$ cat src/rtl/histogram_pkg.sv
// Constants and controller state type shared by the histogram memory, its
// readout path and the update controller.
package histogram_pkg;

   localparam int unsigned HIST_ADDR_W = 10;
   localparam int unsigned HIST_DATA_W = 16;

   typedef enum logic [2:0] {
      StIdle,
      StRd1,
      StRd2,
      StWr,
      StClr
   } histState_t;

endpackage

$ cat src/rtl/histogram_update_controller.sv
// Drives port A of the histogram BRAM: saturating read-modify-write increments
// for accepted bin events, and a full-memory clear sweep on request.
module histogram_update_controller
   import histogram_pkg::*;
#(
   parameter int unsigned ADDR_W = HIST_ADDR_W,
   parameter int unsigned DATA_W = HIST_DATA_W,
   parameter int unsigned CNT_W  = 32
) (
   input  logic              clk,
   input  logic              reset,
   input  logic              evt_valid,
   input  logic [ADDR_W-1:0] evt_bin,
   output logic              evt_ready,
   input  logic              clear_start,
   output logic              clear_busy,
   output logic              mem_we,
   output logic [ADDR_W-1:0] mem_addr,
   output logic [DATA_W-1:0] mem_din,
   input  logic [DATA_W-1:0] mem_dout,
   output logic [CNT_W-1:0]  evt_count,
   output logic              saturated
);

   localparam logic [DATA_W-1:0] FullScale = '1;
   localparam logic [ADDR_W-1:0] LastAddr  = '1;
   localparam logic [CNT_W-1:0]  CountMax  = '1;

   histState_t state;
   logic       clearPending;
   logic       accept;
   logic       willSaturate;

   // Ready is a pure decode of registered state so no combinational path exists from evt_valid.
   assign evt_ready    = ((state == StIdle) || (state == StWr)) && !clearPending;
   assign clear_busy   = clearPending || (state == StClr);
   assign accept       = evt_valid && evt_ready;
   assign willSaturate = (mem_dout == FullScale) || (mem_dout == FullScale - DATA_W'(1));

   always_ff @(posedge clk) begin
      if (!reset) begin
         state        <= StIdle;
         mem_we       <= 1'b0;
         mem_addr     <= '0;
         mem_din      <= '0;
         evt_count    <= '0;
         saturated    <= 1'b0;
         clearPending <= 1'b0;
      end else begin
         if (clear_start && (state != StClr)) begin
            clearPending <= 1'b1;
         end

         unique case (state)
            StIdle, StWr: begin
               if (accept) begin
                  mem_addr <= evt_bin;
                  mem_we   <= 1'b0;
                  state    <= StRd1;
                  if (evt_count != CountMax) begin
                     evt_count <= evt_count + CNT_W'(1);
                  end
               end else if (clearPending) begin
                  // Entry overrides a clear_start arriving on this same edge.
                  mem_addr     <= '0;
                  mem_din      <= '0;
                  mem_we       <= 1'b1;
                  clearPending <= 1'b0;
                  state        <= StClr;
               end else begin
                  mem_we <= 1'b0;
                  state  <= StIdle;
               end
            end

            StRd1: state <= StRd2;

            StRd2: begin
               mem_din <= (mem_dout == FullScale) ? FullScale : mem_dout + DATA_W'(1);
               mem_we  <= 1'b1;
               if (willSaturate) begin
                  saturated <= 1'b1;
               end
               state <= StWr;
            end

            StClr: begin
               if (mem_addr == LastAddr) begin
                  mem_we    <= 1'b0;
                  evt_count <= '0;
                  saturated <= 1'b0;
                  state     <= StIdle;
               end else begin
                  mem_addr <= mem_addr + ADDR_W'(1);
               end
            end

            default: state <= StIdle;
         endcase
      end
   end

endmodule

$ cat config.mk
export PLATFORM = ihp-sg13g2
export DESIGN_NAME = histogram_update_controller
export DESIGN_NICKNAME = d
export VERILOG_FILES = /design/src/rtl/histogram_pkg.sv /design/src/rtl/histogram_update_controller.sv
export SDC_FILE = /design/constraint.sdc
export NUM_CORES = 1
export LEC_CHECK = 0
export BUFFER_PORTS_ARGS = -buffer_cell sg13g2_buf_4
export CELL_PAD_IN_SITES_DETAIL_PLACEMENT = 0
export CELL_PAD_IN_SITES_GLOBAL_PLACEMENT = 1
export CORE_ASPECT_RATIO = 0.75
export CORE_MARGIN = 20
export CORE_UTILIZATION = 44
export DETAILED_ROUTE_END_ITERATION = 6
export PLACE_DENSITY_LB_ADDON = 0.12
export SETUP_SLACK_MARGIN = 0.05
export SYNTH_ARGS = -nofsm -noshare
export SYNTH_HDL_FRONTEND = slang
export SYNTH_SLANG_ARGS = --single-unit
export TNS_END_PERCENT = 20
$ cat constraint.sdc
create_clock -name clk -period 1.8 [get_ports clk]
set_clock_uncertainty 0.2 [all_clocks]
set_input_delay 0.09 -clock clk [delete_from_list [all_inputs] [get_ports clk]]
set_output_delay 0.09 -clock clk [all_outputs]
set_load 0.01 [all_outputs]
$ cat ihp-sg13g2_excerpts/config.mk
# From ihp-sg13g2/config.mk (excerpt)
# The design's config.mk overrides what is set with ?=.
export DONT_USE_CELLS += \
sg13g2_lgcp_1 \
sg13g2_sighold \
sg13g2_slgcp_1 \
sg13g2_dfrbp_2
export IO_PLACER_V ?= Metal2
export IO_PLACER_H ?= Metal3
export MIN_ROUTING_LAYER    ?= Metal2
export MAX_ROUTING_LAYER    ?= Metal5
$ cat ihp-sg13g2_excerpts/tech.lef
# From ihp-sg13g2/lef/sg13g2_tech.lef (excerpt)
LAYER Metal2
  TYPE ROUTING ;
  DIRECTION VERTICAL ;
  PITCH 0.48 ;
  WIDTH 0.20 ;
END Metal2
LAYER Metal3
  TYPE ROUTING ;
  DIRECTION HORIZONTAL ;
  PITCH 0.42 ;
  WIDTH 0.20 ;
END Metal3
LAYER Metal4
  TYPE ROUTING ;
  DIRECTION VERTICAL ;
  PITCH 0.48 ;
  WIDTH 0.20 ;
END Metal4
LAYER Metal5
  TYPE ROUTING ;
  DIRECTION HORIZONTAL ;
  PITCH 0.42 ;
  WIDTH 0.20 ;
END Metal5
# From ihp-sg13g2/lef/sg13g2_stdcell.lef (excerpt)
SITE CoreSite
  CLASS CORE ;
  SIZE 0.48 BY 3.78 ;
END CoreSite
$ cat ihp-sg13g2_excerpts/setRC.tcl
# From ihp-sg13g2/setRC.tcl (excerpt)
# Resistance in kohm and capacitance in pF, per um of wire. Final timing uses extracted values instead.
set_layer_rc -layer Metal2 -resistance 2.53519E-03 -capacitance 1.69121E-04
set_layer_rc -layer Metal3 -resistance 1.54329E-03 -capacitance 1.82832E-04
set_layer_rc -layer Metal4 -resistance 6.31424E-04 -capacitance 1.66454E-04
set_layer_rc -layer Metal5 -resistance 6.84051E-04 -capacitance 8.57431E-05
set_wire_rc -signal -resistance 2.07259E-03 -capacitance 1.73072E-04
set_wire_rc -clock -resistance 2.48603E-03 -capacitance 1.44812E-04
$ cat ihp-sg13g2_excerpts/cells.lib
/* Parts of the Liberty data used for synthesis and timing (excerpt, values as in the source). It
   holds, for a selection of cell families, the type with the most total area after synthesis (run
   1). Some cells of the worst setup path after synthesis (run 1) are included. Some of that path's
   arcs have their delay table, with only the index points near the path's slews and loads. The
   other tables are samples, cut to their first index points. Other cells, attributes and tables are
   omitted. */
/* ihp-sg13g2/lib/sg13g2_stdcell_typ_1p20V_25C.lib */
library (sg13g2_stdcell_typ_1p20V_25C) {
  delay_model : table_lookup;
  capacitive_load_unit (1,pf);
  leakage_power_unit : "1pW";
  time_unit : "1ns";
  voltage_unit : "1V";
  nom_temperature : 25;
  nom_voltage : 1.2;
  operating_conditions (sg13g2_stdcell_typ_1p20V_25C) {
    process : 1;
    temperature : 25;
    voltage : 1.2;
  }
  lu_table_template (TIMING_DELAY_7x7ds1) {
    variable_1 : input_net_transition;
    variable_2 : total_output_net_capacitance;
  }
  power_lut_template (passive_POWER_7x1ds1) {
    variable_1 : input_transition_time;
  }
  cell (sg13g2_a21oi_1) {
    area : 9.072;
    cell_leakage_power : 114.477;
    pin (Y) {
      direction : "output";
      function : "!((A1*A2)+B1)";
      timing () {
        related_pin : "A1";
        timing_sense : negative_unate;
        timing_type : combinational;
        cell_rise (TIMING_DELAY_7x7ds1) {
          index_1 ("0.0186, 0.0966");
          index_2 ("0.001, 0.0234");
          values ( \
            "0.0469102, 0.178703", \
            "0.0726478, 0.211162" \
          );
        }
      }
    }
    pin (A1) {
      direction : "input";
      capacitance : 0.00301392;
      rise_capacitance : 0.00298592;
      fall_capacitance : 0.00304192;
    }
    pin (A2) {
      direction : "input";
      capacitance : 0.00304949;
      rise_capacitance : 0.00309582;
      fall_capacitance : 0.00300316;
    }
    pin (B1) {
      direction : "input";
      capacitance : 0.00287829;
      rise_capacitance : 0.0029488;
      fall_capacitance : 0.00280779;
    }
  }
  cell (sg13g2_and4_1) {
    area : 14.5152;
    pin (X) {
      direction : "output";
      function : "(A*B*C*D)";
      timing () {
        related_pin : "C";
        timing_sense : positive_unate;
        timing_type : combinational;
        cell_rise (TIMING_DELAY_7x7ds1) {
          index_1 ("0.0186, 0.0966");
          index_2 ("0.001, 0.0234");
          values ( \
            "0.135677, 0.218892", \
            "0.163985, 0.247489" \
          );
        }
      }
    }
    pin (A) {
      direction : "input";
      capacitance : 0.00236977;
      rise_capacitance : 0.0023564;
      fall_capacitance : 0.00238314;
    }
    pin (B) {
      direction : "input";
      capacitance : 0.00249579;
      rise_capacitance : 0.00253026;
      fall_capacitance : 0.00246131;
    }
    pin (C) {
      direction : "input";
      capacitance : 0.00249119;
      rise_capacitance : 0.00253497;
      fall_capacitance : 0.00244741;
    }
    pin (D) {
      direction : "input";
      capacitance : 0.00249915;
      rise_capacitance : 0.00255237;
      fall_capacitance : 0.00244592;
    }
  }
  cell (sg13g2_buf_4) {
    area : 14.5152;
    pin (X) {
      direction : "output";
      function : "A";
      timing () {
        related_pin : "A";
        timing_sense : positive_unate;
        timing_type : combinational;
        cell_fall (TIMING_DELAY_7x7ds1) {
          index_1 ("0.0186, 0.0966");
          index_2 ("0.001, 0.0936");
          values ( \
            "0.0624446, 0.126646", \
            "0.0998451, 0.165055" \
          );
        }
      }
    }
    pin (A) {
      direction : "input";
      capacitance : 0.00370215;
      rise_capacitance : 0.0038592;
      fall_capacitance : 0.00354511;
    }
  }
  cell (sg13g2_dfrbpq_1) {
    area : 48.9888;
    cell_leakage_power : 510.516;
    pin (Q) {
      direction : "output";
      function : "IQ";
      timing () {
        related_pin : "CLK";
        timing_sense : non_unate;
        timing_type : rising_edge;
        cell_rise (TIMING_DELAY_7x7ds1) {
          index_1 ("0.0186, 0.0966");
          index_2 ("0.001, 0.0234");
          values ( \
            "0.156312, 0.221556", \
            "0.193883, 0.259702" \
          );
        }
      }
    }
    pin (CLK) {
      direction : "input";
      capacitance : 0.00276968;
      rise_capacitance : 0.00296935;
      fall_capacitance : 0.00253673;
      internal_power () {
        rise_power (passive_POWER_7x1ds1) {
          index_1 ("0.0186, 0.0966");
          values ( \
            "0.0110468, 0.0106605" \
          );
        }
      }
    }
    pin (D) {
      direction : "input";
      capacitance : 0.00141962;
      rise_capacitance : 0.00140953;
      fall_capacitance : 0.00142972;
    }
    pin (RESET_B) {
      direction : "input";
      capacitance : 0.00508666;
      rise_capacitance : 0.00509659;
      fall_capacitance : 0.00507838;
    }
    ff (IQ,IQN) {
      clear : "RESET_B'";
      clocked_on : "CLK";
      next_state : "D";
    }
  }
  cell (sg13g2_nand3_1) {
    area : 9.072;
    cell_leakage_power : 87.1848;
    pin (Y) {
      direction : "output";
      function : "!(A*B*C)";
      timing () {
        related_pin : "A";
        timing_sense : negative_unate;
        timing_type : combinational;
        cell_fall (TIMING_DELAY_7x7ds1) {
          index_1 ("0.0186, 0.0966");
          index_2 ("0.001, 0.0234");
          values ( \
            "0.0439296, 0.180243", \
            "0.0694206, 0.217081" \
          );
        }
      }
    }
    pin (A) {
      direction : "input";
      capacitance : 0.00287977;
      rise_capacitance : 0.00291574;
      fall_capacitance : 0.0028438;
    }
    pin (B) {
      direction : "input";
      capacitance : 0.00300949;
      rise_capacitance : 0.00311491;
      fall_capacitance : 0.00290407;
    }
    pin (C) {
      direction : "input";
      capacitance : 0.00297917;
      rise_capacitance : 0.00310025;
      fall_capacitance : 0.00285809;
    }
  }
  cell (sg13g2_nor2_1) {
    area : 7.2576;
    cell_leakage_power : 82.9235;
    pin (Y) {
      direction : "output";
      function : "!(A+B)";
    }
    pin (A) {
      direction : "input";
      capacitance : 0.00304068;
      rise_capacitance : 0.00301218;
      fall_capacitance : 0.00306918;
    }
    pin (B) {
      direction : "input";
      capacitance : 0.00291906;
      rise_capacitance : 0.00299277;
      fall_capacitance : 0.00284534;
    }
  }
  cell (sg13g2_nor4_2) {
    area : 21.7728;
    pin (Y) {
      direction : "output";
      function : "!(A+B+C+D)";
      timing () {
        related_pin : "B";
        timing_sense : negative_unate;
        timing_type : combinational;
        cell_rise (TIMING_DELAY_7x7ds1) {
          index_1 ("0.0186, 0.0966");
          index_2 ("0.001, 0.0468");
          values ( \
            "0.106402, 0.381209", \
            "0.131772, 0.407908" \
          );
        }
      }
    }
    pin (A) {
      direction : "input";
      capacitance : 0.00575888;
      rise_capacitance : 0.00569235;
      fall_capacitance : 0.0058254;
    }
    pin (B) {
      direction : "input";
      capacitance : 0.00571716;
      rise_capacitance : 0.00569981;
      fall_capacitance : 0.0057345;
    }
    pin (C) {
      direction : "input";
      capacitance : 0.00567206;
      rise_capacitance : 0.00570015;
      fall_capacitance : 0.00564397;
    }
    pin (D) {
      direction : "input";
      capacitance : 0.00553397;
      rise_capacitance : 0.00571868;
      fall_capacitance : 0.00534926;
    }
  }
  cell (sg13g2_o21ai_1) {
    area : 9.072;
    cell_leakage_power : 126.64;
    pin (Y) {
      direction : "output";
      function : "!((A1+A2)*B1)";
      timing () {
        related_pin : "A1";
        timing_sense : negative_unate;
        timing_type : combinational;
        cell_fall (TIMING_DELAY_7x7ds1) {
          index_1 ("0.0186, 0.0966");
          index_2 ("0.001, 0.0234");
          values ( \
            "0.0463427, 0.141384", \
            "0.0732122, 0.176555" \
          );
        }
      }
    }
    pin (A1) {
      direction : "input";
      capacitance : 0.00337155;
      rise_capacitance : 0.00346418;
      fall_capacitance : 0.00327892;
    }
    pin (A2) {
      direction : "input";
      capacitance : 0.0033406;
      rise_capacitance : 0.00352754;
      fall_capacitance : 0.00315366;
    }
    pin (B1) {
      direction : "input";
      capacitance : 0.00320963;
      rise_capacitance : 0.00329962;
      fall_capacitance : 0.00311964;
    }
  }
}
### Yosys cells after proc, flatten, opt, wreduce, memory -nomap -nowiden

Index checks and enable logic that the tools add are counted.

| word-level totals | value |
|---|---|
| register bits | 64 |
| bits of input ports | 30 |
| output and inout bits | 62 |
| logic and storage cells | 71 |

| operators by class | value |
|---|---|
| add/subtract/negate cells | 3 |
| equality and inequality tests | 17 |
| multiplexer cells | 26 |
| reductions and logical operators | 18 |

Operators with widths:

| operator | number |
|---|---|
| $mux W32 | 3 |
| $pmux W32 S2 | 1 |
| $mux W16 | 3 |
| $add A32 B1 Y32 const B | 1 |
| $eq A16 B16 Y1 const B | 2 |
| $ne A32 B32 Y1 const B | 1 |
| $pmux W16 S2 | 1 |
| $mux W10 | 3 |
| $pmux W10 S2 | 1 |
| $add A16 B1 Y16 const B | 1 |
| $ne A2 B2 Y1 const B | 6 |
| $pmux W3 S4 | 1 |
| $add A10 B1 Y10 const B | 1 |
| $eq A10 B10 Y1 const B | 1 |
| $mux W3 | 3 |
| $reduce_and A3 Y1 | 3 |
| $mux W1 | 8 |
| $eq A3 B2 Y1 const B | 2 |
| $ne A3 B3 Y1 const B | 2 |
| $reduce_bool A2 Y1 | 3 |
| $reduce_and A4 Y1 | 1 |
| $eq A3 B1 Y1 const B | 1 |
| $eq A3 B3 Y1 const B | 1 |
| $logic_and A1 B1 Y1 | 3 |
| other kinds (9) | 11 |

### Longest topological paths before layout

Gate-level depths: netlist (run 1).

| depth | value |
|---|---|
| word-level depth | 6 |
| gate-level depth with buffers | 10 |
| mapped depth without buffers | 6 |

### Least setup slack after synthesis (run 1)

No wires, ideal clock.

| timing path | value |
|---|---|
| kind | register -> register |
| from | register evt_count[2] |
| to | register evt_count[27] |
| library setup time | 126 ps |
| arrival time | 1,327 ps |
| data required time | 1,474 ps |
| setup slack | 147 ps |
| cell stages (with the launch flop) | 11 |
| path buffers | 4 |
| clock period less this slack | 1,653 ps |
| cells stage by stage | dfrbpq_1 -> and4_1 -> buf_8 -> nand3_1 -> buf_4 -> nor4_2 -> a21o_1 -> buf_8 -> buf_16 -> o21ai_1 -> a21oi_1 |

| on the way | value |
|---|---|
| longest elaborated chain between the ends | 4 |
| elaborated cells on any way between the ends | 7 |
| those cells by class | add/sub: 1; eq/ne: 2; mux: 3; reduce/logical: 1 |

Ends and longest elaborated chain:

| element | line | text |
|---|---|---|
| start: declaration | histogram_update_controller.sv:21 | `output logic [CNT_W-1:0] evt_count,` |
| start signal: assignment | histogram_update_controller.sv:61 | `evt_count <= evt_count + CNT_W'(1);` |
| $add A32 B1 Y32 | histogram_update_controller.sv:61 |  |
| $mux W32 | histogram_update_controller.sv:60 | `if (evt_count != CountMax) begin` |
| $mux W32 | histogram_update_controller.sv:56 | `if (accept) begin` |
| $pmux W32 S2 | histogram_update_controller.sv:54 | `unique case (state)` |

Parallel ways exist; a longest one is shown, timed or not. The select of a mux whose other input is x is not followed.
A chain may end at the register's enable or synchronous reset.

### Worst setup path in the final report (run 1)

| timing path | value |
|---|---|
| from | input port mem_dout[8] |
| to | register mem_din[11] |

| on the way | value |
|---|---|
| longest elaborated chain between the ends | 3 |
| elaborated cells on any way between the ends | 4 |
| those cells by class | add/sub: 1; eq/ne: 1; mux: 2 |

Ends and longest elaborated chain:

| element | line | text |
|---|---|---|
| start: declaration | histogram_update_controller.sv:20 | `input logic [DATA_W-1:0] mem_dout,` |
| $add A16 B1 Y16 or $eq A16 B16 Y1 (tied branches) | histogram_update_controller.sv:79 | `mem_din <= (mem_dout == FullScale) ? FullScale : mem_dout + DATA_W'(1);` |
| $mux W16 (*) | histogram_update_controller.sv:79 |  |
| $pmux W16 S2 (*) | histogram_update_controller.sv:54 |  |
| end signal: assignment | histogram_update_controller.sv:79 |  |
| end: declaration | histogram_update_controller.sv:19 | `output logic [DATA_W-1:0] mem_din,` |

Mark *: on every way between the ends. The rest lies on a longest branch, timed or not.

### Use of the excerpt's cells after synthesis (run 1)

Instances and area:

| library cell | number | area of all instances (um^2) |
|---|---|---|
| dfrbpq_1 | 64 | 3,135.3 |
| a21oi_1 | 51 | 462.7 |
| o21ai_1 | 39 | 353.8 |
| nand3_1 | 30 | 272.2 |
| nor2_1 | 31 | 225.0 |
| buf_4 | 7 | 101.6 |
| and4_1 | 5 | 72.6 |
| nor4_2 | 1 | 21.8 |
| types not in the excerpt (29) | 222 | 2,396.5 |
| all cells | 450 | 7,041.3 |

### Worst setup path after synthesis (run 1), arc by arc

No wires, ideal clock.

| launch | value |
|---|---|
| kind | register -> register |
| clock arrival at the launching flip-flop | 0.0000 ns |

Arc by arc:

| library cell | arc | transitions | slew at the input (ns) | load (pF) | cell delay (ns) | arrival at the output (ns) |
|---|---|---|---|---|---|---|
| dfrbpq_1 | CLK -> Q | rise -> rise | 0.0000 | 0.0210 | 0.2055 | 0.2055 |
| and4_1 | C -> X | rise -> rise | 0.0939 | 0.0087 | 0.1918 | 0.3972 |
| buf_8 | A -> X | rise -> rise | 0.0616 | 0.0199 | 0.0842 | 0.4814 |
| nand3_1 | A -> Y | rise -> fall | 0.0254 | 0.0036 | 0.0618 | 0.5432 |
| buf_4 | A -> X | fall -> fall | 0.0571 | 0.0262 | 0.0985 | 0.6417 |
| nor4_2 | B -> Y | fall -> rise | 0.0358 | 0.0212 | 0.2336 | 0.8753 |
| a21o_1 | A1 -> X | rise -> rise | 0.2416 | 0.0087 | 0.1833 | 1.0586 |
| buf_8 | A -> X | rise -> rise | 0.0552 | 0.0306 | 0.0853 | 1.1439 |
| buf_16 | A -> X | rise -> rise | 0.0303 | 0.0343 | 0.0682 | 1.2121 |
| o21ai_1 | A1 -> Y | rise -> fall | 0.0230 | 0.0030 | 0.0566 | 1.2687 |
| a21oi_1 | A1 -> Y | fall -> rise | 0.0461 | 0.0014 | 0.0584 | 1.3271 |

| end of the path | value |
|---|---|
| arrival time | 1.3271 ns |
| data required time | 1.4736 ns |
| setup slack | 0.1465 ns |

==> results of run 1 <==
-- power breakdown --
group          total, mW  switching (mW)  internal [mW]
sequential          2.23          0.0893           2.14
clock               1.83           0.499           1.33
combinational       1.01           0.545          0.462
-- stage by stage --
step | hold slack [ns] | cell area, µm² | worst slack, ns | setup TNS (ns)
after floorplan | -0.007548 | 7499 | 0.1465 | 0
after global placement | 0.06441 | 8754 | 0.1061 | 0
after detailed placement | 0.06499 | 8754 | 0.08654 | 0
after CTS | 0.01061 | 10120 | 0.06547 | 0
after global routing | 0.02183 | 10190 | -0.003620 | -0.003620
final | 0.02503 | 10190 | 0.05930 | 0
-- state kept, by name, indices dropped and copies added (netlist names) --
| register | cells |
|---|---|
| saturated | 1 |
| state | 3 |
| mem_addr | 10 |
| mem_din | 16 |
| evt_count | 32 |
| mem_we | 1 |
| clearPending | 1 |
-- layer usage --
layer | global-route usage (%) | vias to the layer above | part of all wire (%)
Metal5 | 0 | - | 0
Metal4 | 0 | 0 | 1.4
Metal3 | 12.60 | 56 | 44
Metal2 | 20.48 | 1740 | 55
Metal1 | - | 2053 | -
-- cell usage after synthesis, types with 2 or more instances --
cell      count
xor2_1        4
and2_1       20
nand2_1      33
inv_1        25
a21o_1       11
nand3b_1      5
buf_8         8
nor2b_1       3
nor4_1        4
nand3_1      30
and3_1        9
xnor2_1       8
nand4_1      23
nor2_1       31
o21ai_1      39
nor3_1       10
buf_4         7
or2_1         2
buf_1        10
a221oi_1      3
nand2b_1      7
dfrbpq_1     64
and4_2        2
mux2_1       12
or3_1         2
and4_1        5
a22oi_1       9
buf_2         5
a21oi_1      51
-- cell families (layout without fill, tap and decap cells) --
logic type	count (synthesis)	after routing	share of synthesized area, %
other cells	1	64	0.1031
buf+inv	57	229	8.581
compound gates	113	113	15.58
flops	64	64	44.53
mux	13	13	3.376
simple gates	190	190	25.36
xor+xnor	12	12	2.474
-- critical path, delay by kind of cell --
kind,cells,cell delay (ns)
buffers and inverters,5,1.02
AND/OR/NAND/NOR,3,0.39
AO/OA/AOI/OAI,1,0.08
multiplexers,1,0.13
-- area by class of cell --
cell class	instances	share of cell area, %
flip-flops and latches	64	30.77
tie cells	64	4.559
repair buffers	187	23.45
inverters	25	1.336
multi-input cells	328	32.52
clock buffers	17	7.355
-- timing repair --
item                                    in CTS  in global routing
hold endpoints to repair                    38                  0
gates resized for setup                      0                  9
endpoints found under the setup margin       0                 23
setup buffers                                0                  4
hold buffers                                38                  0
-- how the worst max path moves through the flow --
stage                     to  depth (start not counted)
4_1_cts        evt_count[23]                          8
6_report         mem_din[11]                         10
2_1_floorplan  evt_count[27]                         10
3_5_place_dp   evt_count[17]                          8
3_3_place_gp   evt_count[17]                          8
5_1_grt          mem_din[11]                         10
==> qor.csv, run 1 <==
stage;metric;value;unit
logic_synthesis;synth.top_cell.area_share;44.53;%
floorplan;floorplan.rows;28;
floorplan;die_x;186.1;µm
hold_path;whs_path_depth;5;
floorplan;core_area;0.01539;mm²
routing;wl_metal2;8902;µm
routing;vias_per_cell;5.619;
logic_synthesis;syn_inst;450;
placed_design;hpwl;12260;µm
worst_setup_path;critPathLaunch;mem_dout[8];
worst_setup_path;required;1.77;ns
routing;vias;3849;
grt;grt.overflow.total;0;
placed_design;finalWeightedCongestion;0.5053;
timing;hold_violations;0;
cts;root_buffer;buf_8;
routing;drc;0;
power;p_per_area;496.5;mW/mm²
layout;instances_no_fill;685;
cts;clkLatencyLatePin;0.29;ns
timing;finalCriticalPeriod;1.741;ns
timing;post-route-period-util;96.71;%
grt;grt_first_pass_wirelength;25440;µm
power;power;5.058;mW
routing;routedWlPerCell;23.71;µm
cts;clkSinkCount;64;
timing;rsz0062_at_grt;yes;
timing;relSlewSlack;87.33;%
logic_synthesis;ys_ff_latch;64;
worst_setup_path;cp-start-kind;input pin;
worst_setup_path;crit_fanout;3;
logic_synthesis;synthFlopType;dfrbpq_1;
logic_synthesis;synth_cell_types;37;
routing;drt_iter0_markers;192;
layout;multiInputGateArea;0.003313;mm²
grt;antenna_found_initial;0;
floorplan;start_util;45.74;%
hold_path;hold_path.class;in2reg;
worst_setup_path;reg2reg_from;state[2];
cts;cts_buffers;17;
logic_synthesis;synth_area_leader_cell;dfrbpq_1;
logic_synthesis;synth_area;0.007042;mm²
floorplan;tap_cells;0;
run_status;violations;fanout limit;
timing;slew_violations;0;
worst_setup_path;arrival;1.71;ns
power;leakage;407.7;nW
worst_setup_path;critPathCaptureType;flop;
layout;seqCellArea;0.003135;mm²
grt;grt_pass1_vias;3934;
logic_synthesis;synth.avg_cell_area;15.65;µm²
layout;final_core_util;66.18;%
worst_setup_path;ff2ff_path_depth;7;
floorplan;fp.dieH;149.6;µm
logic_synthesis;yosysSeqAreaShare;44.53;%
worst_setup_path;r2r_setup_slack;0.10;ns
routing;routed_wl;16240;µm
routing;wl_metal4;230;µm
cts;clk_pin_slew;0.03;ns
worst_setup_path;slowest_stage;dlygate4sd3_1;
placed_design;placed_cells;626;
logic_synthesis;yosysWarnings;1;
placed_design;portBuffers;91;
routing;drt_first_pass_iters;4;
grt;gr-usage-all-layers;8.041;%
grt;grt_max_degree;17;
layout;syn_to_final_growth;44.68;%
cts;clk_path_buf_depth;2;
timing;max_freq;0.5745;GHz
timing;drv_fanout;1;
routing;dr_wl_metal3;7106;µm
floorplan;ioPinCount;92;
flow_run;drv_cap;0;
worst_setup_path;path_cells;dlygate4sd3_1 -> buf_4 -> nand3_1 -> nor3_2 -> buf_1 -> nand3_1 -> mux2_1 -> dlygate4sd3_1 -> a22oi_1 -> inv_1;
timing;worstMarginPinSlew;0.3178;ns
power;vdd_drop_max;0.01402;V
floorplan;die-area;0.02783;mm²
logic_synthesis;synthTopCellsByArea;dfrbpq_1 (45%), a21oi_1 (6.6%), o21ai_1 (5.0%);
worst_setup_path;cpPeakStageDelay;0.38;ns
routing;ant_nets;0;
layout;fill_cells;753;
timing;finalSetupViolations;0;
run_status;status;finished with violations;
layout;final_cell_mix;buf_4 (93), dfrbpq_1 (64), tiehi (64), a21oi_1 (51), buf_1 (49);
hold_path;min_to;mem_addr[9];
layout;drive_above_1_share;18.39;%
worst_setup_path;rr_endpoint;mem_din[9];
hold_path;hold_start;evt_valid;
worst_setup_path;crit_type;in2reg;
layout;antenna_cells;0;
layout;mostFrequentLayoutCell;buf_4;
cts;cts_tree;built;
layout;num-nets-final;717;
cts;htreeDepth;4;
Power figures use the tool's default switching activity.
==> inputs of run 2 (changes only) <==
--- a/config.mk
+++ b/config.mk
@@ -8,7 +8,6 @@
 export BUFFER_PORTS_ARGS = -buffer_cell sg13g2_buf_4
 export CELL_PAD_IN_SITES_DETAIL_PLACEMENT = 0
 export CELL_PAD_IN_SITES_GLOBAL_PLACEMENT = 1
-export CORE_ASPECT_RATIO = 0.75
 export CORE_MARGIN = 20
 export CORE_UTILIZATION = 44
 export DETAILED_ROUTE_END_ITERATION = 6
==> qor.csv, run 2 (same netlist as run 1, synthesis figures left out) <==
stage;metric;value;unit
layout;mostFrequentLayoutCell;buf_4;
routing;ant_nets;0;
worst_setup_path;r2r_setup_slack;0.11;ns
power;p_comb_share;23.8;%
routing;vias_per_cell;5.690;
routing;vias;3869;
worst_setup_path;arrival;1.70;ns
grt;grt_pass1_vias;3815;
layout;largest_reg_flops;32;
worst_setup_path;crit_fanout;5;
routing;top_layer;Metal5;
cts;clkLatencyLatePin;0.33;ns
power;net-switching-power;1.028;mW
power;p_per_area;439.1;mW/mm²
timing;finalSetupViolations;0;
cts;clk_pin_slew;0.03;ns
run_status;status;finished with violations;
timing;drv_fanout;1;
power;vdd_drop_max;0.006833;V
worst_setup_path;rr_endpoint;evt_count[13];
power;p_sw_share;23.82;%
routing;drt_iter0_markers;169;
routing;drt_first_pass_iters;4;
flow_run;drv_cap;0;
floorplan;floorplan.rows;32;
grt;gr-usage-all-layers;7.943;%
routing;wl_metal2;8942;µm
hold_path;min_to;mem_din[1];
hold_path;hold_path.class;in2reg;
timing;finalCriticalPeriod;1.694;ns
power;clkPwrFrac;24.5;%
worst_setup_path;cp-start-kind;input pin;
timing;slew_violations;0;
timing;rsz0062_at_grt;yes;
routing;wl_metal4;370;µm
layout;largestRegisters;evt_count: 32 flops, mem_din: 16 flops, mem_addr: 10 flops;
hold_path;hold_start;mem_dout[3];
worst_setup_path;reg2reg_from;evt_count[20];
power;intPower;3.287;mW
placed_design;hpwl;12680;µm
layout;syn_to_final_growth;39.55;%
placed_design;portBuffers;91;
cts;cts_buffers;17;
floorplan;core_area;0.01527;mm²
layout;num-nets-final;712;
placed_design;finalWeightedCongestion;0.5279;
grt;grt_max_degree;17;
timing;worstMarginPinSlew;0.3076;ns
timing;hold_violations;0;
routing;routedWlPerCell;23.93;µm
floorplan;start_util;46.11;%
cts;clk_path_buf_depth;2;
layout;final_cell_mix;buf_4 (93), tiehi (64), dfrbpq_1 (61), a21oi_1 (51), buf_1 (47);
cts;clkSinkCount;64;
floorplan;tap_cells;0;
grt;grt.overflow.total;0;
routing;drc;0;
floorplan;fp.dieH;166.5;µm
worst_setup_path;crit_type;in2reg;
floorplan;die-area;0.02772;mm²
power;seqPwrFrac;51.6;%
timing;postLayoutSetupSlackWorst;0.1059;ns
placed_design;post-place-ws;0.08623;ns
worst_setup_path;critPathCaptureType;flop;
grt;grt_first_pass_wirelength;25520;µm
timing;post-route-period-util;94.12;%
grt;antenna_found_initial;0;
routing;routed_wl;16270;µm
floorplan;die_x;166.5;µm
timing;tns;0;ns
run_status;violations;fanout limit;
floorplan;ioPinCount;92;
layout;antenna_cells;0;
routing;dr_wl_metal3;6924;µm
cts;htreeDepth;4;
worst_setup_path;ff2ff_path_depth;7;
worst_setup_path;required;1.81;ns
cts;root_buffer;buf_4;
hold_path;whs_path_depth;7;
timing;relSlewSlack;87.73;%
power;leakage;407.1;nW
cts;cts_tree;built;
layout;drive_above_1_share;19.26;%
layout;regMostFlops;evt_count;
timing;max_freq;0.5903;GHz
-- run 2: cell types whose count changed in the layout (fill, tap and decap cells not counted), sizes merged --
cell / previous run / this run
buf: 166 / 161
-- run 2: routing by layer --
metal | global-route usage, % | up-vias
Metal5 | 0 | -
Metal4 | 0 | 2
Metal3 | 11.87 | 89
Metal2 | 20.97 | 1735
Metal1 | - | 2043
-- run 2: repair_timing --
item / 4_1_cts / 5_1_grt
hold buffers: 38 / 0
resized for setup: 0 / 13
endpoints found under the setup margin: 0 / 27
setup buffers: 0 / 2
hold endpoints to repair: 37 / 0
-- run 2: cell type report --
type	instances	area [µm²]
Timing Repair Buffer	182	2357
Tie cell	64	464.5
Multi-Input combinational cell	328	3337
Clock buffer	17	391.9
Inverter	25	136.1
Fill cell	799	5443
Sequential cell	64	3141
-- run 2: worst max-delay path by stage --
stage	from	end	slack (ns)	cells after the start
6_report	mem_dout[1]	mem_din[8]	0.11	9
5_1_grt	evt_count[10]	evt_count[13]	0.04	7
4_1_cts	evt_count[11]	evt_count[13]	0.06	7
3_5_place_dp	evt_count[11]	evt_count[13]	0.09	7
3_3_place_gp	state[0]	evt_count[10]	0.14	8
2_1_floorplan	evt_count[2]	evt_count[27]	0.15	10
-- run 2: power by group through the flow --
| stage | registers [mW] | clock network, mW | logic [mW] |
|---|---|---|---|
| after detailed placement | 2.25 | 0 | 0.949 |
| after CTS | 2.23 | 1.09 | 1.01 |
| final | 2.23 | 1.06 | 1.03 |
| after global placement | 2.25 | 0 | 0.938 |
| after floorplan | 2.24 | 0 | 0.638 |
| after global routing | 2.24 | 1.15 | 1.14 |
-- run 2: through the flow --
step / hold slack, ns / util (%) / area [µm²] / instances / power [mW]
detailed placement: 0.06744 / 57.26 / 8744 / 623 / 3.197
floorplan: -0.007548 / - / 7499 / 513 / 2.875
global placement: 0.06234 / 57.26 / 8744 / 623 / 3.184
global route: 0.06043 / 64.35 / 9827 / 680 / 4.531
finish: 0.04172 / 64.35 / 9827 / 680 / 4.315
CTS: 0.02308 / 63.89 / 9756 / 678 / 4.331
-- run 2: worst max-delay path: stages --
cell and delay [ns]:
dlygate4sd3_1 0.35, buf_4 0.10, nand2_1 0.18, nor2_1 0.17, nand3_1 0.16, mux2_1 0.15, dlygate4sd3_1 0.38, a22oi_1 0.08
nor2_1 0.04
==> inputs of run 3 (changes only) <==
--- a/config.mk
+++ b/config.mk
@@ -5,11 +5,12 @@
 export SDC_FILE = /design/constraint.sdc
 export NUM_CORES = 1
 export LEC_CHECK = 0
+export ABC_AREA = 1
 export BUFFER_PORTS_ARGS = -buffer_cell sg13g2_buf_4
 export CELL_PAD_IN_SITES_DETAIL_PLACEMENT = 0
 export CELL_PAD_IN_SITES_GLOBAL_PLACEMENT = 1
 export CORE_MARGIN = 20
-export CORE_UTILIZATION = 44
+export CORE_UTILIZATION = 42
 export DETAILED_ROUTE_END_ITERATION = 6
 export PLACE_DENSITY_LB_ADDON = 0.12
 export SETUP_SLACK_MARGIN = 0.05
==> qor.csv, run 3 <==
stage;metric;value;unit
routing;drt_first_pass_iters;4;
grt;antenna_found_initial;0;
logic_synthesis;synthTopCellsByArea;dfrbpq_1 (45%), nand2_1 (10%), nor2_1 (9.1%);
logic_synthesis;synth_area_leader_cell;dfrbpq_1;
worst_setup_path;slowest_stage;dfrbpq_2;
power;clkPwrFrac;19.6;%
power;seqPwrFrac;39.6;%
cts;cts_tree;built;
layout;drive_above_1_share;23.31;%
cts;clk_path_buf_depth;2;
worst_setup_path;cpPeakStageDelay;0.19;ns
timing;finalSetupViolations;32;
grt;gr-usage-all-layers;8.561;%
timing;drv_fanout;1;
power;p_per_area;549.4;mW/mm²
power;p_comb_share;40.8;%
timing;relSlewSlack;90.08;%
worst_setup_path;crit_cells;24;
routing;vias;4447;
cts;clk_pin_slew;0.04;ns
grt;grt_pass1_vias;4418;
routing;ant_nets;0;
worst_setup_path;arrival;2.73;ns
logic_synthesis;yosysMostFrequentCell;nand2_1;
layout;largest_reg_flops;32;
placed_design;finalWeightedCongestion;0.5181;
timing;postLayoutSetupSlackWorst;-0.8992;ns
power;intPower;4.324;mW
layout;antenna_cells;0;
logic_synthesis;ys_ff_latch;64;
worst_setup_path;path_cells;nand2_2 -> nor3_2 -> nand4_1 -> nor3_2 -> buf_1 -> nand4_1 -> nor3_2 -> nand4_1 -> nor3_2 -> nand4_1 -> buf_1 -> buf_1 -> buf_1 -> buf_1 -> buf_1 -> buf_1 -> buf_1 -> buf_1 -> buf_1 -> nor2_2 -> nand2b_1 -> nand3_1 -> nand2_1 -> nor2_1;
cts;htreeDepth;4;
placed_design;portBuffers;91;
logic_synthesis;yosysSeqAreaShare;44.96;%
logic_synthesis;synth.avg_cell_area;12.96;µm²
floorplan;start_util;43.46;%
logic_synthesis;synth_cell_types;26;
power;power;6.177;mW
floorplan;ioPinCount;92;
logic_synthesis;synthFlopType;dfrbpq_1;
logic_synthesis;synth.top_cells.by_count;nand2_1 (97), nor2_1 (87), inv_1 (78);
power;leakage;388.6;nW
power;vdd_drop_max;0.008762;V
timing;hold_violations;0;
floorplan;core_area;0.01605;mm²
power;net-switching-power;1.853;mW
floorplan;die-area;0.02852;mm²
worst_setup_path;crit_type;reg2reg;
hold_path;whs_path_depth;7;
layout;design_area;0.01124;mm²
floorplan;fp.dieH;168.9;µm
worst_setup_path;cp-start-kind;flop;
worst_setup_path;ff2ff_path_depth;24;
placed_design;place_area;0.009520;mm²
floorplan;floorplan.rows;33;
cts;clkSinkCount;64;
timing;finalCriticalPeriod;2.699;ns
worst_setup_path;critPathCaptureType;flop;
worst_setup_path;required;1.83;ns
power;p_sw_share;29.99;%
hold_path;hold_path.class;in2reg;
timing;worstMarginPinSlew;0.2487;ns
cts;cts_buffers;17;
timing;slew_violations;0;
layout;regMostFlops;evt_count;
cts;root_buffer;buf_4;
grt;grt_max_degree;17;
timing;rsz0062_at_grt;yes;
flow_run;drv_cap;0;
logic_synthesis;synth_area;0.006975;mm²
worst_setup_path;path_delay_family;simple AND/OR/NAND/NOR gates;
cts;clkLatencyLatePin;0.34;ns
floorplan;tap_cells;0;
layout;instances_no_fill;888;
run_status;violations;fanout limit, setup timing;
layout;largestRegisters;evt_count: 32 flops, mem_din: 16 flops, mem_addr: 10 flops;
layout;mostFrequentLayoutCell;buf_1;
routing;routed_wl;17640;µm
logic_synthesis;syn_inst;538;
routing;routedWlPerCell;19.87;µm
placed_design;placed_cells;783;
grt;grt.overflow.total;0;
layout;syn_to_final_growth;61.21;%
run_status;status;finished with violations;
timing;max_freq;0.3705;GHz
layout;final_core_util;70.07;%
logic_synthesis;synth.top_cell.area_share;44.96;%
placed_design;hpwl;12880;µm
worst_setup_path;crit_fanout;3;
worst_setup_path;r2r_setup_slack;-0.90;ns
worst_setup_path;crit_buf_inv;10;
routing;drc;0;
layout;num-nets-final;906;
logic_synthesis;yosysWarnings;1;
floorplan;die_x;168.9;µm
grt;grt_first_pass_wirelength;27960;µm
timing;post-route-period-util;150.0;%
worst_setup_path;timing.critical_path.mode_cell;buf_1;
layout;final_cell_mix;buf_1 (145), buf_4 (93), nand2_1 (74), inv_1 (70), tiehi (64);
routing;vias_per_cell;5.008;
routing;drt_iter0_markers;207;
## run 3: changes by cell type after synthesis, sizes merged, moves of 6 or more
cell,before,now
a21o,11,1
a21oi,51,67
and2,20,3
and3,9,1
and4,7,0
buf,31,21
inv,25,79
mux2,13,0
nand2,33,100
nand3,30,36
nand4,23,5
nor2,32,87
o21ai,39,23
## run 3: layout make-up
class	count	area (µm²)
Fill cell	783	4803
Multi-Input combinational cell	373	3436
Timing Repair Buffer	277	3255
Sequential cell	64	3144
Clock buffer	31	493.5
Tie cell	64	464.5
Inverter	79	450.0
## run 3: final timing paths
kind | from | end
worst max-delay path | evt_count[1] | evt_count[22]
worst max register to register | evt_count[1] | evt_count[22]
worst min-delay path | mem_dout[4] | mem_din[6]
worst min register to register | state[2] | state[1]
## run 3: routing by layer
metal | wire, µm | track usage [%] | vias to the layer above
Metal3 | 6732 | 11.65 | 113
Metal5 | 0 | 0 | -
Metal1 | - | - | 2393
Metal4 | 579 | 0.3534 | 0
Metal2 | 10330 | 23.79 | 1941
## run 3: kinds of logic after synthesis
group | count (synthesis) | share of synthesized area [%]
and+or+nand+nor | 259 | 29.89
AOI/OAI and AO/OA | 103 | 13.76
other | 1 | 0.1041
buffers and inverters | 100 | 9.002
xor gates and xnor gates | 11 | 2.289
DFF | 64 | 44.96
## run 3: worst reg2reg max path, stage by stage (launching register included)
cell and delay, ns:
dfrbpq_2 0.19, nand2_2 0.06, nor3_2 0.08, nand4_1 0.16, nor3_2 0.14, buf_1 0.09
nand4_1 0.15, nor3_2 0.12, nand4_1 0.17, nor3_2 0.12, nand4_1 0.16, buf_1 0.11
buf_1 0.06, buf_1 0.06, buf_1 0.06, buf_1 0.07, buf_1 0.07, buf_1 0.06
buf_1 0.07, buf_1 0.10, nor2_2 0.06, nand2b_1 0.08, nand3_1 0.08, nand2_1 0.04
nor2_1 0.03
## run 3: through the flow
stage | setup WS, ns | hold WS, ns | TNS (ns)
after detailed placement | -0.7420 | 0.07863 | -25.16
after CTS | -0.7255 | 0.008149 | -22.48
after floorplan | -0.9402 | 0.01377 | -30.13
after global routing | -1.172 | 0.04257 | -37.12
after global placement | -0.6309 | 0.07559 | -21.06
final | -0.8992 | 0.03187 | -27.11
## run 3: repair_timing
action                                  in CTS  in global routing
resized for setup                           38                 40
setup buffers                               31                  5
hold endpoints to repair                    45                  0
hold buffers                                38                  0
pin swaps                                    4                 14
endpoints found under the setup margin      45                 49
## run 3: power by group through the flow
stage	registers, mW	logic, mW	clock network [mW]
global route	2.47	2.76	1.29
detailed placement	2.46	2.14	0
finish	2.45	2.52	1.21
global placement	2.46	2.10	0
floorplan	2.51	1.08	0
CTS	2.45	2.29	1.24
